**config.mk**
```make
export PLATFORM = asap7
export DESIGN_NAME = uart_tx_arbiter
export DESIGN_NICKNAME = d
export VERILOG_FILES = /design/src/rtl/uart_tx_arbiter.sv
export SDC_FILE = /design/constraint.sdc
export NUM_CORES = 1
export LEC_CHECK = 0
export BUFFER_PORTS_ARGS = -buffer_cell BUFx2_ASAP7_75t_R
export CAP_MARGIN = 20
export CORE_MARGIN = 1
export CORE_UTILIZATION = 35
export CORNER = BC
export CTS_CLUSTER_DIAMETER = 40
export CTS_CLUSTER_SIZE = 30
export DETAILED_ROUTE_END_ITERATION = 10
export SYNTH_ARGS = -nofsm -noshare
export SYNTH_HDL_FRONTEND = slang
export SYNTH_SLANG_ARGS = --single-unit
export TNS_END_PERCENT = 100
```
**constraint.sdc**
```tcl
# times in ps, capacitances in fF
create_clock -name clk -period 570 [get_ports clk]
set_clock_uncertainty 20 [all_clocks]
set_input_delay 28.5 -clock clk [delete_from_list [all_inputs] [get_ports clk]]
set_output_delay 28.5 -clock clk [all_outputs]
set_load 10 [all_outputs]
```
**src/rtl/uart_tx_arbiter.sv**
```systemverilog
// uart_tx_arbiter: per-channel FIFOs sharing one UART TX, grant locked for a whole packet.
// Define UART_ARB_RR_EN for round-robin channel selection; fixed priority (ch0 highest) otherwise.
module uart_tx_arbiter #(
    parameter int NUM_CH  = 2,
    parameter int DATA_W  = 8,
    parameter int FIFO_AW = 4
) (
    input  logic                     clk,
    input  logic                     reset,
    input  logic [NUM_CH*DATA_W-1:0] i_wr_data,
    input  logic [NUM_CH-1:0]        i_wr_last,
    input  logic [NUM_CH-1:0]        i_wr_en,
    input  logic                     i_tx_busy,
    output logic [DATA_W-1:0]        o_tx_data,
    output logic                     o_tx_start,
    output logic [NUM_CH-1:0]        o_full,
    output logic [NUM_CH-1:0]        o_empty,
    output logic [NUM_CH-1:0]        o_ovf,
    output logic [NUM_CH-1:0]        o_grant,
    output logic                     o_active
);
    localparam int CW    = NUM_CH > 1 ? $clog2(NUM_CH) : 1;
    localparam int DEPTH = 1 << FIFO_AW;
    localparam int EW    = DATA_W + 1;

    typedef enum logic [1:0] {IDLE, SEND, WAIT_HI, WAIT_LO} state_t;
    state_t r_state, w_state_nx;

    logic [CW-1:0]        r_gidx, w_sel;
    logic [NUM_CH-1:0]    r_grant, r_ovf;
    logic [DATA_W-1:0]    r_data;
    logic                 r_start, r_last, w_pop, w_done;
    logic [NUM_CH*EW-1:0] w_head;
    logic [EW-1:0]        w_head_g;
`ifdef UART_ARB_RR_EN
    logic [CW-1:0]        r_rr;
`endif

    genvar k;
    generate
        for (k = 0; k < NUM_CH; k++) begin : g_ch
            logic [EW-1:0]      r_mem [DEPTH];
            logic [FIFO_AW-1:0] r_wp, r_rp;
            logic [FIFO_AW:0]   r_cnt;
            logic               w_push, w_popk;
            assign w_push = i_wr_en[k] && !o_full[k];
            assign w_popk = w_pop && r_gidx == CW'(k);
            assign o_full[k]  = r_cnt == (FIFO_AW+1)'(DEPTH);
            assign o_empty[k] = r_cnt == '0;
            assign w_head[k*EW +: EW] = r_mem[r_rp];
            always_ff @(posedge clk) begin
                if (w_push) r_mem[r_wp] <= {i_wr_last[k], i_wr_data[k*DATA_W +: DATA_W]};
            end
            always_ff @(posedge clk or posedge reset) begin
                if (reset) begin
                    r_wp  <= '0;
                    r_rp  <= '0;
                    r_cnt <= '0;
                end else begin
                    if (w_push) r_wp <= r_wp + 1'b1;
                    if (w_popk) r_rp <= r_rp + 1'b1;
                    if (w_push != w_popk) r_cnt <= w_push ? r_cnt + 1'b1 : r_cnt - 1'b1;
                end
            end
        end
    endgenerate

    assign w_head_g = w_head[int'(r_gidx)*EW +: EW];

    // Scan from the highest candidate down so the preferred channel is written last.
    always_comb begin
        w_sel = '0;
        for (int i = NUM_CH - 1; i >= 0; i--) begin
`ifdef UART_ARB_RR_EN
            int j;
            j = int'(r_rr) + i;
            if (j >= NUM_CH) j -= NUM_CH;
            if (!o_empty[CW'(j)]) w_sel = CW'(j);
`else
            if (!o_empty[CW'(i)]) w_sel = CW'(i);
`endif
        end
    end

    always_ff @(posedge clk or posedge reset) begin
        if (reset) r_state <= IDLE;
        else       r_state <= w_state_nx;
    end

    always_comb begin
        w_state_nx = r_state;
        w_pop      = 1'b0;
        case (r_state)
            IDLE:    if (|(~o_empty)) w_state_nx = SEND;
            SEND:    if (!i_tx_busy && !o_empty[r_gidx]) begin
                         w_pop      = 1'b1;
                         w_state_nx = WAIT_HI;
                     end
            WAIT_HI: if (i_tx_busy) w_state_nx = WAIT_LO;
            WAIT_LO: if (!i_tx_busy) w_state_nx = r_last ? IDLE : SEND;
            default: w_state_nx = IDLE;
        endcase
    end

    assign w_done = r_state == WAIT_LO && !i_tx_busy && r_last;

    always_ff @(posedge clk or posedge reset) begin
        if (reset) begin
            r_gidx  <= '0;
            r_grant <= '0;
            r_data  <= '0;
            r_start <= 1'b0;
            r_last  <= 1'b0;
            r_ovf   <= '0;
`ifdef UART_ARB_RR_EN
            r_rr    <= '0;
`endif
        end else begin
            r_start <= w_pop;
            r_ovf   <= i_wr_en & o_full;
            if (r_state == IDLE && |(~o_empty)) begin
                r_gidx  <= w_sel;
                r_grant <= NUM_CH'(1) << w_sel;
            end
            if (w_pop) {r_last, r_data} <= w_head_g;
            if (w_done) begin
                r_grant <= '0;
`ifdef UART_ARB_RR_EN
                r_rr    <= (int'(r_gidx) == NUM_CH - 1) ? '0 : r_gidx + 1'b1;
`endif
            end
        end
    end

    assign o_tx_data  = r_data;
    assign o_tx_start = r_start;
    assign o_ovf      = r_ovf;
    assign o_grant    = r_grant;
    assign o_active   = r_state != IDLE;
endmodule

```
Word level (Yosys, flattened, before mapping)
Memory sizes are Yosys's and may differ from the RTL's. A register that Yosys moved wholly into a read port is not among the register bits.
Cells that the tools add are included.
{ "word_totals": {"mem_count": 1, "output_inout_bits": 18, "regBits": 25, "mem_bits_rw": 144, "wordCells": 58} }
{ "mem_list": {"columns": ["memory", "words", "width", "read_ports", "rd_ports_with_merged_regs", "write_ports", "line", "rtl"], "rows": [
  ["g_ch[0].r_mem", 16, 9, 1, 1, 1, "42", "logic [EW-1:0] r_mem [DEPTH];"]
]} }
{ "op_classes": {"bitwise_logic": 2, "addsub": 6, "n_reduce_logical": 17, "eq_ne": 10, "mux": 14} }
{ "op_table": {"columns": ["op", "n"], "rows": [
  ["two-way mux 2 bit", 6],
  ["adder 5 x 1 -> 5 bit, second input constant", 2],
  ["equality test 5 bit, second input constant", 2],
  ["logical NOT 5 bit", 2],
  ["two-way mux 5 bit", 2],
  ["subtractor 5 x 1 -> 5 bit, second input constant", 2],
  ["adder 4 x 1 -> 4 bit, second input constant", 2],
  ["inequality test 2 bit, second input constant", 4],
  ["case mux 2 bit (4 select lines)", 1],
  ["logical AND 1 bit", 6],
  ["two-way mux 1 bit", 5],
  ["equality test 2 bit, second input constant", 2],
  ["logical NOT 1 bit", 4],
  ["AND reduction 4 bit", 1],
  ["nonzero test 2 bit", 2],
  ["AND 2 bit", 1],
  ["equality test 2 x 1 -> 1 bit, second input constant", 1],
  ["logical NOT 2 bit", 1],
  ["NOT 2 bit", 1],
  ["OR reduction 2 bit", 1],
  ["inequality test 1 bit", 1]
]} }

Logic depth before layout (Yosys ltp)
Gate-level depths: netlist (run 1).
{ "logic_depth": {"depth_word": 6, "depth_mapped": 9} }

Worst setup path after synthesis (run 1)
Ideal clock, no wire load.
{ "synth_timing": {"kind": "register to register", "startpoint": "register g_ch[0].r_cnt[2]", "endpoint": "register g_ch[0].r_cnt[3]", "setup_time_ps": 15.5, "n_path_buf": 2, "path_stages_with_launch": 8, "t_arrival_ps": 201.6, "path_slack_ps": 333.0, "period_less_slack_ps": 237.0, "path_cell_list": "DFFASRHQNx1 > BUFx6f > AND5x2 > OR3x1 > BUFx4f > XNOR2x1 > AO32x1 > XNOR2x1"} }
{ "synth_via": {"elab_chain_len": 6, "word_cells_on_any_way": 12} }
{ "synth_lines": {"columns": ["element", "line", "rtl"], "rows": [
  ["start, declared", "44", "logic [FIFO_AW:0] r_cnt;"],
  ["start signal, assigned", "62", "if (w_push != w_popk) r_cnt <= w_push ? r_cnt + 1'b1 : r_cnt - 1'b1;"],
  ["logical NOT 5 bit", "49", "assign o_empty[k] = r_cnt == '0;"],
  ["net o_empty[0]", "17", "output logic [NUM_CH-1:0] o_empty,"],
  ["logical NOT 1 bit", "95", "SEND: if (!i_tx_busy && !o_empty[r_gidx]) begin"],
  ["logical AND 1 bit", "95", null],
  ["two-way mux 1 bit", "95", null],
  ["two-way mux 1 bit", "93", "case (r_state)"],
  ["inequality test 1 bit", "62", null]
]} }
The timed path passes the listed nets, and every way through them passes these cells.
A chain may end at the register's enable or synchronous reset.

==> out/qor.yml, run 1 <==
outcome: "completed"
seq_area_frac_synth_pct: 44.13
cts_buffers: 17
viasPerCell: 6.773
synth_seq_cells: 177
layout-drive-gt1-share_pct: 23.79
peakVddDrop_mv: 4.178
netlist_area_um2: 123.5
p_clk_share_pct: 16.9
r2r_setup_slack_ps: 259
gp_congestion: 0.5507
worstPathArrival_ps: 339
antenna_cells: 0
hold_class: "in2reg"
p_sw_share_pct: 34.88
worstMarginPinSlew_ps: 175.1
fin_crit_sh_pct: 54.53
num_vias: 7796
start_util_pct: 35.38
synth_comb_area_leader: "simple AND/OR/NAND/NOR gates"
fin_crit_ps: 310.8
maxSlewViolCount: 0
synthCells: 950
holdWs_ps: 0.6972
rows: 69
share_comb_of_total_power_pct: 42.5
start_kind: "register"
core-area_um2: 349.1
numPortBuffers: 30
synth_compound_area_share_pct: 20.55
max_cap_viol_count: 0
cts_num_sinks: 177
layout_common_cells: "144 x DFFHQNx1, 141 x NOR2x1, 129 x AO21x1"
max_stage_delay_ps: 105
crit_fanout: 58
cts.reportedPaths.clkPinSlew_ps: 14
rsz0062_at_grt: "no"
htreeDepth: 4
synth-simple-area-share_pct: 23.65
cts_buffer_depth: 2
power_leakage_nw: 76.32
critPathSlowestCell: "DFFASRHQNx1"
wl_per_cell_um: 1.994
drt-total-wl_um: 2295
grt_max_degree: 92
timing.setup.tns_ps: 0
min_path_cells: 4
cts_root_buffer: "BUFx4"
die_h_um: 20.79
tritoncts: "done"
power_switching_mw: 0.9769
max-slew-margin-rel_pct: 45.28
power_frac_seq_pct: 40.6
cp_top_family: "flip-flops"
worstRegToRegCells: 6
avgSynthCellArea_um2: 0.1300
criticalPathCategory: "reg2reg"
internal_power_mw: 1.824
p_per_area_mw_per_mm2: 20860
end_kind: "register"
area_growth_pct: 8.701
placedCellCount: 1076
drc: 0
clk_latency_ps: 64
ioPinCount: 41
hpwl_um: 1361
stdcell_count: 1151
finalInstanceArea_um2: 134.3
place_area_um2: 123.9
synth_cell_type_count: 40
grt_pass1_wl_um: 3540
ant_nets: 0
setup_viol: 0
cp_num_buf_inv: 1
grt_pass1_vias: 6849
crit_chain: "BUFx6f, NAND2x1, OA211x2, OR3x1, AND3x1, AO21x1"
fmax_mhz: 3217
hold_viol_final: 0
synthAdderAreaFrac_pct: 0
yosysWarnings: 1
cp.required_ps: 598
dieArea_um2: 432.0
die_w_um: 20.79
nets: 1023
gr-usage-all-layers_pct: 6.479
postCtsResizedCells: 0
drt_pre_antenna_iters: 4
gr-total-overflow: 0
path_depth: 6
synthXorXnorAreaFrac_pct: 1.712
first_iter_violations: 177
final_common_cell: "DFFHQNx1"
-- final timing paths --
path / endpoint / from
max: o_tx_data[0]$_DFFE_PP0P_ / g_ch[0].r_rp[1]$_DFFE_PP0P_
min: g_ch[0].r_mem[7][5]$_DFFE_PP_ / i_wr_data[5]
max reg2reg: o_tx_data[0]$_DFFE_PP0P_ / g_ch[0].r_rp[1]$_DFFE_PP0P_
min reg2reg: g_ch[0].r_mem[13][1]$_DFFE_PP_ / g_ch[0].r_mem[13][1]$_DFFE_PP_
max in group asynchronous: g_ch[0].r_wp[2]$_DFFE_PP0P_ / reset
min in group asynchronous: g_ch[0].r_wp[3]$_DFFE_PP0P_ / reset
-- cells by family after synthesis --
| kind of cell | Yosys count |
|---|---|
| AND/OR/NAND/NOR | 324 |
| XOR/XNOR | 13 |
| AO/OA/AOI/OAI | 252 |
| buffers and inverters | 182 |
| other | 2 |
| flip-flops | 177 |
-- power groups by stage --
| stage | logic [mW] | registers [mW] | clock network, mW |
|---|---|---|---|
| finish | 1.19 | 1.14 | 0.472 |
| global route | 1.25 | 1.15 | 0.492 |
| CTS | 1.19 | 1.14 | 0.478 |
| detailed placement | 1.18 | 1.16 | 0 |
| global placement | 1.17 | 1.16 | 0 |
| floorplan | 1.14 | 1.11 | 0 |
-- repair_timing --
| action | 4_1_cts | 5_1_grt |
|---|---|---|
| endpoints found under the hold margin | 154 | 16 |
| hold buffers | 35 | 7 |
| setup buffers | 0 | 0 |
| endpoints found under the setup margin | 0 | 0 |
-- cell usage after synthesis, drive strengths merged --
library cell	instances	share of area (%)
NAND2	84	6.0
OA211	74	7.0
OR4	1	0.083
TIELO	1	0.035
XNOR2	11	1.5
AO21	151	11
OAI21	11	1.0
AO32	8	0.76
AND5	5	0.61
AOI211	1	0.14
DFFHQN	144	34
AO22	1	0.11
AND4	10	0.84
OR2	6	0.42
AOI21	3	0.28
AND3	18	1.3
AND2	12	1.0
BUF	77	6.2
TIEHI	1	0.035
OR3	46	3.3
NOR2	142	10
AOI22	1	0.12
OA21	2	0.17
XOR2	2	0.26
DFFASRHQN	33	10
INV	105	3.7
-- layer usage --
metal	wire length (µm)	track usage, %	up-vias
M7	0	0	-
M6	0	0	0
M5	33	1.335	0
M4	149	1.615	30
M3	1082	12.66	284
M2	1030	15.95	4296
M1	-	-	3186
-- area by class of cell --
cell class | count | area [µm²]
clock buffers | 22 | 5.001
clock inverters | 10 | 2.041
fillers | 1717 | 214.8
inverters | 105 | 4.607
multi-input cells | 589 | 56.70
flip-flops and latches | 177 | 54.50
well taps | 138 | 4.024
tie cells | 34 | 1.487
repair buffers | 76 | 5.890
-- metrics by stage --
step / util (%) / setup slack, ps / power, mW
6_report: 38.46 / 259.2 / 2.801
5_1_grt: 38.46 / 257.2 / 2.895
4_1_cts: 38.24 / 271.1 / 2.808
3_5_place_dp: 35.49 / 270.7 / 2.331
3_3_place_gp: 35.49 / 274.9 / 2.325
2_1_floorplan: - / 333.0 / 2.247
-- registers in the layout, summed over array words and instances (netlist names) --
name,cells
g_ch.r_cnt,10
g_ch.r_mem,144
g_ch.r_rp,4
g_ch.r_wp,4
o_grant,1
o_ovf,2
o_tx_data,8
o_tx_start,1
r_last,1
r_state,2
-- worst register-to-register path, stage delays in order, from the launching register on --
cell and delay (ps):
DFFASRHQNx1 105, BUFx6f 57, NAND2x1 39, OA211x2 22, OR3x1 14, AND3x1 24
AO21x1 17
Note: power is estimated with default switching activity, not from simulation.
==> inputs of run 2 (changes only) <==
--- a/config.mk
+++ b/config.mk
@@ -5,6 +5,7 @@
 export SDC_FILE = /design/constraint.sdc
 export NUM_CORES = 1
 export LEC_CHECK = 0
+export ABC_AREA = 1
 export BUFFER_PORTS_ARGS = -buffer_cell BUFx2_ASAP7_75t_R
 export CAP_MARGIN = 20
 export CORE_MARGIN = 1
==> constraint.sdc (replaced) <==
# times in ps, capacitances in fF
create_clock -name clk -period 260 [get_ports clk]
set_clock_uncertainty 20 [all_clocks]
set_input_delay 13 -clock clk [delete_from_list [all_inputs] [get_ports clk]]
set_output_delay 13 -clock clk [all_outputs]
set_load 10 [all_outputs]
==> run 2 against run 1 <==
Via count increased by 5.6%. Clock power up 110%. First-iteration DRC count decreased by 19%. Critical endpoint is now g_ch[0].r_mem[14][6]$_DFFE_PP_. Highest routed layer unchanged.
==> out/qor.yml, run 2 <==
outcome: "completed"
p_per_area_mw_per_mm2: 43440
criticalPathCategory: "reg2reg"
gr-total-overflow: 0
avgSynthCellArea_um2: 0.1331
cts.reportedPaths.clkPinSlew_ps: 15
wl_per_cell_um: 2.068
start_kind: "register"
worstRegToRegCells: 10
regMostFlops: "g_ch.r_mem"
drt_pre_antenna_iters: 4
p_sw_share_pct: 36.73
worstMarginPinSlew_ps: 87.36
rows: 69
netlist_area_um2: 123.3
max-slew-margin-rel_pct: 72.70
drc: 0
min_to: "o_grant[0]$_DFFE_PP0P_"
p_clk_share_pct: 16.3
setup_viol: 0
cts_root_buffer: "BUFx4"
stdcell_count: 1209
end_kind: "register"
fmax_mhz: 3978
cts_num_sinks: 177
max_stage_delay_ps: 53
r2r_setup_slack_ps: 9
cp.required_ps: 295
hp-start: "i_tx_busy"
num_vias: 8233
power_frac_seq_pct: 36.8
r2r_end: "g_ch[0].r_mem[14][6]$_DFFE_PP_"
synth_top_area_share_pct: 34.04
holdWs_ps: 3.728
place_area_um2: 129.5
place_ws_ps: -2.997
synthCells: 927
power_mw: 6.150
maxSlewViolCount: 0
ant_nets: 0
gp_congestion: 0.5705
grt_pass1_vias: 7131
max_cap_viol_count: 0
clk_latency_ps: 64
peakVddDrop_mv: 10.18
gr-usage-all-layers_pct: 7.064
crit_fanout: 12
hpwl_um: 1626
synth_area_leaders: "DFFHQNx1 34%, OA21x2 11%, NAND2x1 11%"
core-area_um2: 349.1
nets: 1081
yosysWarnings: 1
seq_area_frac_synth_pct: 44.18
htreeDepth: 4
internal_power_mw: 3.891
hold_class: "in2reg"
synth_largest_area_cell: "DFFHQNx1"
antenna_cells: 0
synth_most_common_cell: "NAND2x1"
power_leakage_nw: 79.56
netlist_top_cells_count: "149 x NAND2x1, 144 x DFFHQNx1, 132 x OA21x2, 109 x AO21x1, 93 x INVx1"
grt_max_degree: 37
fillers: 1659
share_comb_of_total_power_pct: 46.9
finalInstanceArea_um2: 141.6
die_h_um: 20.77
ys.flop_type: "DFFHQNx1"
first_iter_violations: 143
grt_pass1_wl_um: 3807
placedCellCount: 1106
final_common_cell: "NAND2x1"
dieArea_um2: 431.5
rsz0062_at_grt: "no"
synthArstFlopShare_pct: 18.64
ioPinCount: 41
die_w_um: 20.77
layout-drive-gt1-share_pct: 33.15
cts_buffer_depth: 2
drt-total-wl_um: 2500
min_path_cells: 6
cts_buffers: 17
start_util_pct: 35.33
numPortBuffers: 30
synth_cell_type_count: 31
fin_crit_sh_pct: 96.68
path_common_cell: "NAND2x1"
fin_ws_ps: 8.621
viasPerCell: 6.810
largest_register_ff_count: 144
reg2reg_from: "g_ch[0].r_cnt[3]$_DFFE_PP0P_"
worstPathArrival_ps: 286
crit_chain: "NAND2x2, NOR2x2, AOI21x1, BUFx6f, AND2x2, NAND2x1, BUFx3, NAND2x1, OA21x2, BUFx2"
fin_crit_ps: 251.4
synth_seq_cells: 177
power_switching_mw: 2.259
layout_common_cells: "149 x NAND2x1, 144 x DFFHQNx1, 132 x OA21x2"
critPathSlowestCell: "DFFASRHQNx1"
hold_viol_final: 0
tritoncts: "done"
area_growth_pct: 14.78
run 2: changes by cell type after synthesis, moves of 12 or more:
cell | previous run | this run
AND3x1 | 18 | 4
AO21x1 | 129 | 109
AO21x2 | 22 | 1
AOI21x1 | 3 | 46
NAND2x1 | 83 | 149
NAND2x2 | 1 | 13
NOR2x1 | 141 | 70
OA211x2 | 74 | 6
OA21x2 | 2 | 132
OR3x1 | 45 | 0
XOR2x2 | 2 | 16
run 2: routing by layer:
layer	routed length [µm]	part of all wire, %	up-vias	GRT usage [%]
M4	152	6.1	20	1.308
M1	-	-	3238	-
M5	27	1.1	0	1.345
M2	1109	44	4705	17.70
M3	1210	48	270	13.98
M6	0	0	0	0
M7	0	0	-	0
run 2: area by class of cell:
class	count	area (µm²)	share of cell area [%]
Multi-Input combinational cell	600	59.98	42.37
Inverter	93	4.068	2.873
Clock inverter	12	2.100	1.483
Tap cell	138	4.024	2.842
Tie cell	34	1.487	1.050
Timing Repair Buffer	135	10.73	7.580
Sequential cell	177	54.50	38.50
Clock buffer	20	4.680	3.306
run 2: logic make-up (layout without fill, tap and decap cells):
kind of cell	after synthesis	in the layout	synth area share (%)
AOI/OAI and AO/OA	326	326	27.30
and+or+nand+nor	255	255	18.87
DFF	177	177	44.18
buffers and inverters	148	260	7.128
xor gates and xnor gates	18	18	2.340
other	2	34	0.07092
adders and majority gates	1	1	0.1064
run 2: how the worst max path moves through the flow:
stage                                 startpoint                              to  slack, ps
floorplan           g_ch[0].r_cnt[2]$_DFFE_PP0P_     g_ch[0].r_rp[3]$_DFFE_PP0P_          7
global placement    g_ch[0].r_cnt[3]$_DFFE_PP0P_  g_ch[0].r_mem[10][1]$_DFFE_PP_       -0.7
detailed placement  g_ch[0].r_cnt[3]$_DFFE_PP0P_  g_ch[0].r_mem[10][1]$_DFFE_PP_         -3
CTS                 g_ch[0].r_cnt[3]$_DFFE_PP0P_   g_ch[0].r_mem[9][6]$_DFFE_PP_          1
global route        g_ch[0].r_cnt[3]$_DFFE_PP0P_  g_ch[0].r_mem[14][6]$_DFFE_PP_          3
finish              g_ch[0].r_cnt[3]$_DFFE_PP0P_  g_ch[0].r_mem[14][6]$_DFFE_PP_          9
run 2: timing repair:
| action | CTS | global route |
|---|---|---|
| hold buffers | 68 | 0 |
| pin swaps | 1 | 1 |
| setup endpoints to repair | 2 | 40 |
| setup buffers | 0 | 3 |
| gates resized for setup | 0 | 1 |
| endpoints found under the hold margin | 195 | 0 |
run 2: through the flow:
step	setup TNS, ps	util [%]
floorplan	0	-
global placement	-0.6830	37.10
detailed placement	-16.10	37.10
CTS	0	40.46
global route	0	40.55
finish	0	40.55
run 2: power by group through the flow:
stage               clock network, mW  logic, mW  registers [mW]
global route                     1.04       3.01            2.29
CTS                              1.01       2.87            2.27
floorplan                           0       2.50            2.27
detailed placement                  0       2.81            2.30
global placement                    0       2.80            2.30
finish                           1.00       2.88            2.26
run 2: worst max-delay path, delay by kind of cell (launching register included):
kind | cells | cell delay, ps
buffers and inverters | 3 | 53
AOI/OAI and AO/OA | 2 | 35
and+or+nand+nor | 5 | 69
DFF | 1 | 53
==> inputs of run 3 (changes only) <==
--- a/config.mk
+++ b/config.mk
@@ -8,9 +8,10 @@
 export ABC_AREA = 1
 export BUFFER_PORTS_ARGS = -buffer_cell BUFx2_ASAP7_75t_R
 export CAP_MARGIN = 20
-export CORE_MARGIN = 1
+export CORE_MARGIN = 0.5
 export CORE_UTILIZATION = 35
 export CORNER = BC
+export CTS_BUF_LIST = BUFx4_ASAP7_75t_R BUFx8_ASAP7_75t_R BUFx16f_ASAP7_75t_R
 export CTS_CLUSTER_DIAMETER = 40
 export CTS_CLUSTER_SIZE = 30
 export DETAILED_ROUTE_END_ITERATION = 10
==> run 3 against run 2 <==
Sequential power barely moved. Sequential share of layout area fell by 0.83 points. Critical path depth fell by 3. Non-clock buffer count rose by 15. First-iteration DRC count rose by 4.9%. Combinational power barely moved. Final area rose by 2.2%.
==> out/qor.yml, run 3 (same netlist as run 2, synthesis figures left out) <==
outcome: "completed"
dieArea_um2: 390.9
tritoncts: "done"
cp.required_ps: 308
gr-usage-all-layers_pct: 7.911
power_mw: 6.328
final_common_cell: "NAND2x1"
fmax_mhz: 3997
seq_area_um2: 54.50
grt_pass1_vias: 7426
drc: 0
cts.reportedPaths.clkPinSlew_ps: 17
cts_num_sinks: 177
m4WireLength_um: 157
area_growth_pct: 17.29
die_w_um: 19.77
layout_common_cells: "149 x NAND2x1, 144 x DFFHQNx1, 132 x OA21x2"
largest_register_ff_count: 144
place_area_um2: 129.9
path_common_cell: "NAND2x2"
end_kind: "register"
clk_latency_ps: 82
viasPerCell: 6.721
fin_crit_sh_pct: 96.23
cp_num_buf_inv: 0
cts_root_buffer: "BUFx4"
placedCellCount: 1109
worstMarginPinSlew_ps: 87.92
grt_max_degree: 26
layout-drive-gt1-share_pct: 34.07
cts_buffer_depth: 2
critPathSlowestCell: "DFFASRHQNx1"
die_h_um: 19.77
start_kind: "register"
drt-total-wl_um: 2472
drt_pre_antenna_iters: 4
gr-total-overflow: 0
numPortBuffers: 30
crit_chain: "NAND2x2, NOR2x2, AOI21x1, AND3x1, NAND2x2, NAND2x1, OA21x2"
hold_viol_final: 0
worstPathArrival_ps: 298
p_per_area_mw_per_mm2: 43740
stdcell_count: 1224
finalInstanceArea_um2: 144.7
gp_congestion: 0.5572
cts_buffers: 17
power_leakage_nw: 81.99
min_path_cells: 7
max-slew-margin-rel_pct: 72.53
fin_crit_ps: 250.2
nets: 1096
htreeDepth: 4
hpwl_um: 1612
max_cap_viol_count: 0
fillers: 1642
core-area_um2: 348.1
hold_class: "in2reg"
num_vias: 8226
start_util_pct: 35.44
routedLengthm2_um: 1127
peakVddDrop_mv: 12.39
postCtsResizedCells: 0
timing.setup.tns_ps: 0
m3_length_um: 1153
first_iter_violations: 150
grt_pass1_wl_um: 3850
utilization_pct: 41.56
max_stage_delay_ps: 54
worstRegToRegCells: 7
setup_viol: 0
maxSlewViolCount: 0
regMostFlops: "g_ch.r_mem"
cp_top_family: "simple AND/OR/NAND/NOR gates"
rsz0062_at_grt: "no"
ioPinCount: 41
crit_fanout: 18
antenna_cells: 0
rows: 69
multiInputGateArea_um2: 59.97
criticalPathCategory: "reg2reg"
ant_nets: 0
path_depth: 7
wl_per_cell_um: 2.020
run 3: cell types whose count changed in the layout (fill, tap and decap cells not counted), moves of 2 or more:
cell          change
BUFx6f            +2
BUFx24            -3
CKINVDCx8         +3
BUFx16f          +16
CKINVDCx6p67      +2
BUFx10           -16
BUFx3             -2
CKINVDCx5p33      -2
BUFx2            +15
run 3: metal layers:
metal  part of all wire [%]  track usage [%]
M2                       46            20.61
M3                       47            15.10
M4                      6.4            1.427
M5                      1.3            1.545
M6                        0                0
M7                        0                0
run 3: where the power goes:
group          switching (mW)  total, mW  internal, mW
Combinational            1.46       2.86          1.40
Clock                   0.540       1.20         0.661
Sequential              0.343       2.27          1.93
Total                    2.34       6.33          3.99
run 3: area by class of cell:
cell class              instances  area share, %
multi-input cells             600          41.45
flip-flops and latches        177          37.67
repair buffers                150          8.254
clock buffers                  17          3.618
inverters                      93          2.812
well taps                     138          2.781
clock inverters                15          2.388
tie cells                      34          1.028
run 3: timing repair:
item                       CTS  global route
hold endpoints to repair   201             0
hold buffers                83             0
setup endpoints to repair    0            23
setup buffers                0             0
run 3: worst paths after layout:
path                                           startpoint                        endpoint  slack [ps]
max in group asynchronous                           reset        o_tx_data[1]$_DFFE_PP0P_         184
max reg2reg                  g_ch[0].r_cnt[3]$_DFFE_PP0P_   g_ch[0].r_mem[9][1]$_DFFE_PP_          10
min reg2reg                g_ch[0].r_mem[13][4]$_DFFE_PP_  g_ch[0].r_mem[13][4]$_DFFE_PP_          25
min in group asynchronous                           reset    g_ch[0].r_cnt[1]$_DFFE_PP0P_           8
max                          g_ch[0].r_cnt[3]$_DFFE_PP0P_   g_ch[0].r_mem[9][1]$_DFFE_PP_          10
min                                          i_wr_data[0]   g_ch[0].r_mem[4][0]$_DFFE_PP_           2
run 3: worst register-to-register path: cells and delay by family (launching register included):
family           cells  stage delay, ps
AND/OR/NAND/NOR      5             129
flip-flops           1              54
AO/OA/AOI/OAI        2              36
run 3: through the flow:
| stage | hold WS, ps | setup slack [ps] |
|---|---|---|
| 2_1_floorplan | -7.123 | 6.576 |
| 3_3_place_gp | 7.970 | 8.411 |
| 3_5_place_dp | 7.279 | 2.342 |
| 4_1_cts | 0.5126 | 4.240 |
| 5_1_grt | 2.218 | 2.151 |
| 6_report | 2.442 | 9.797 |
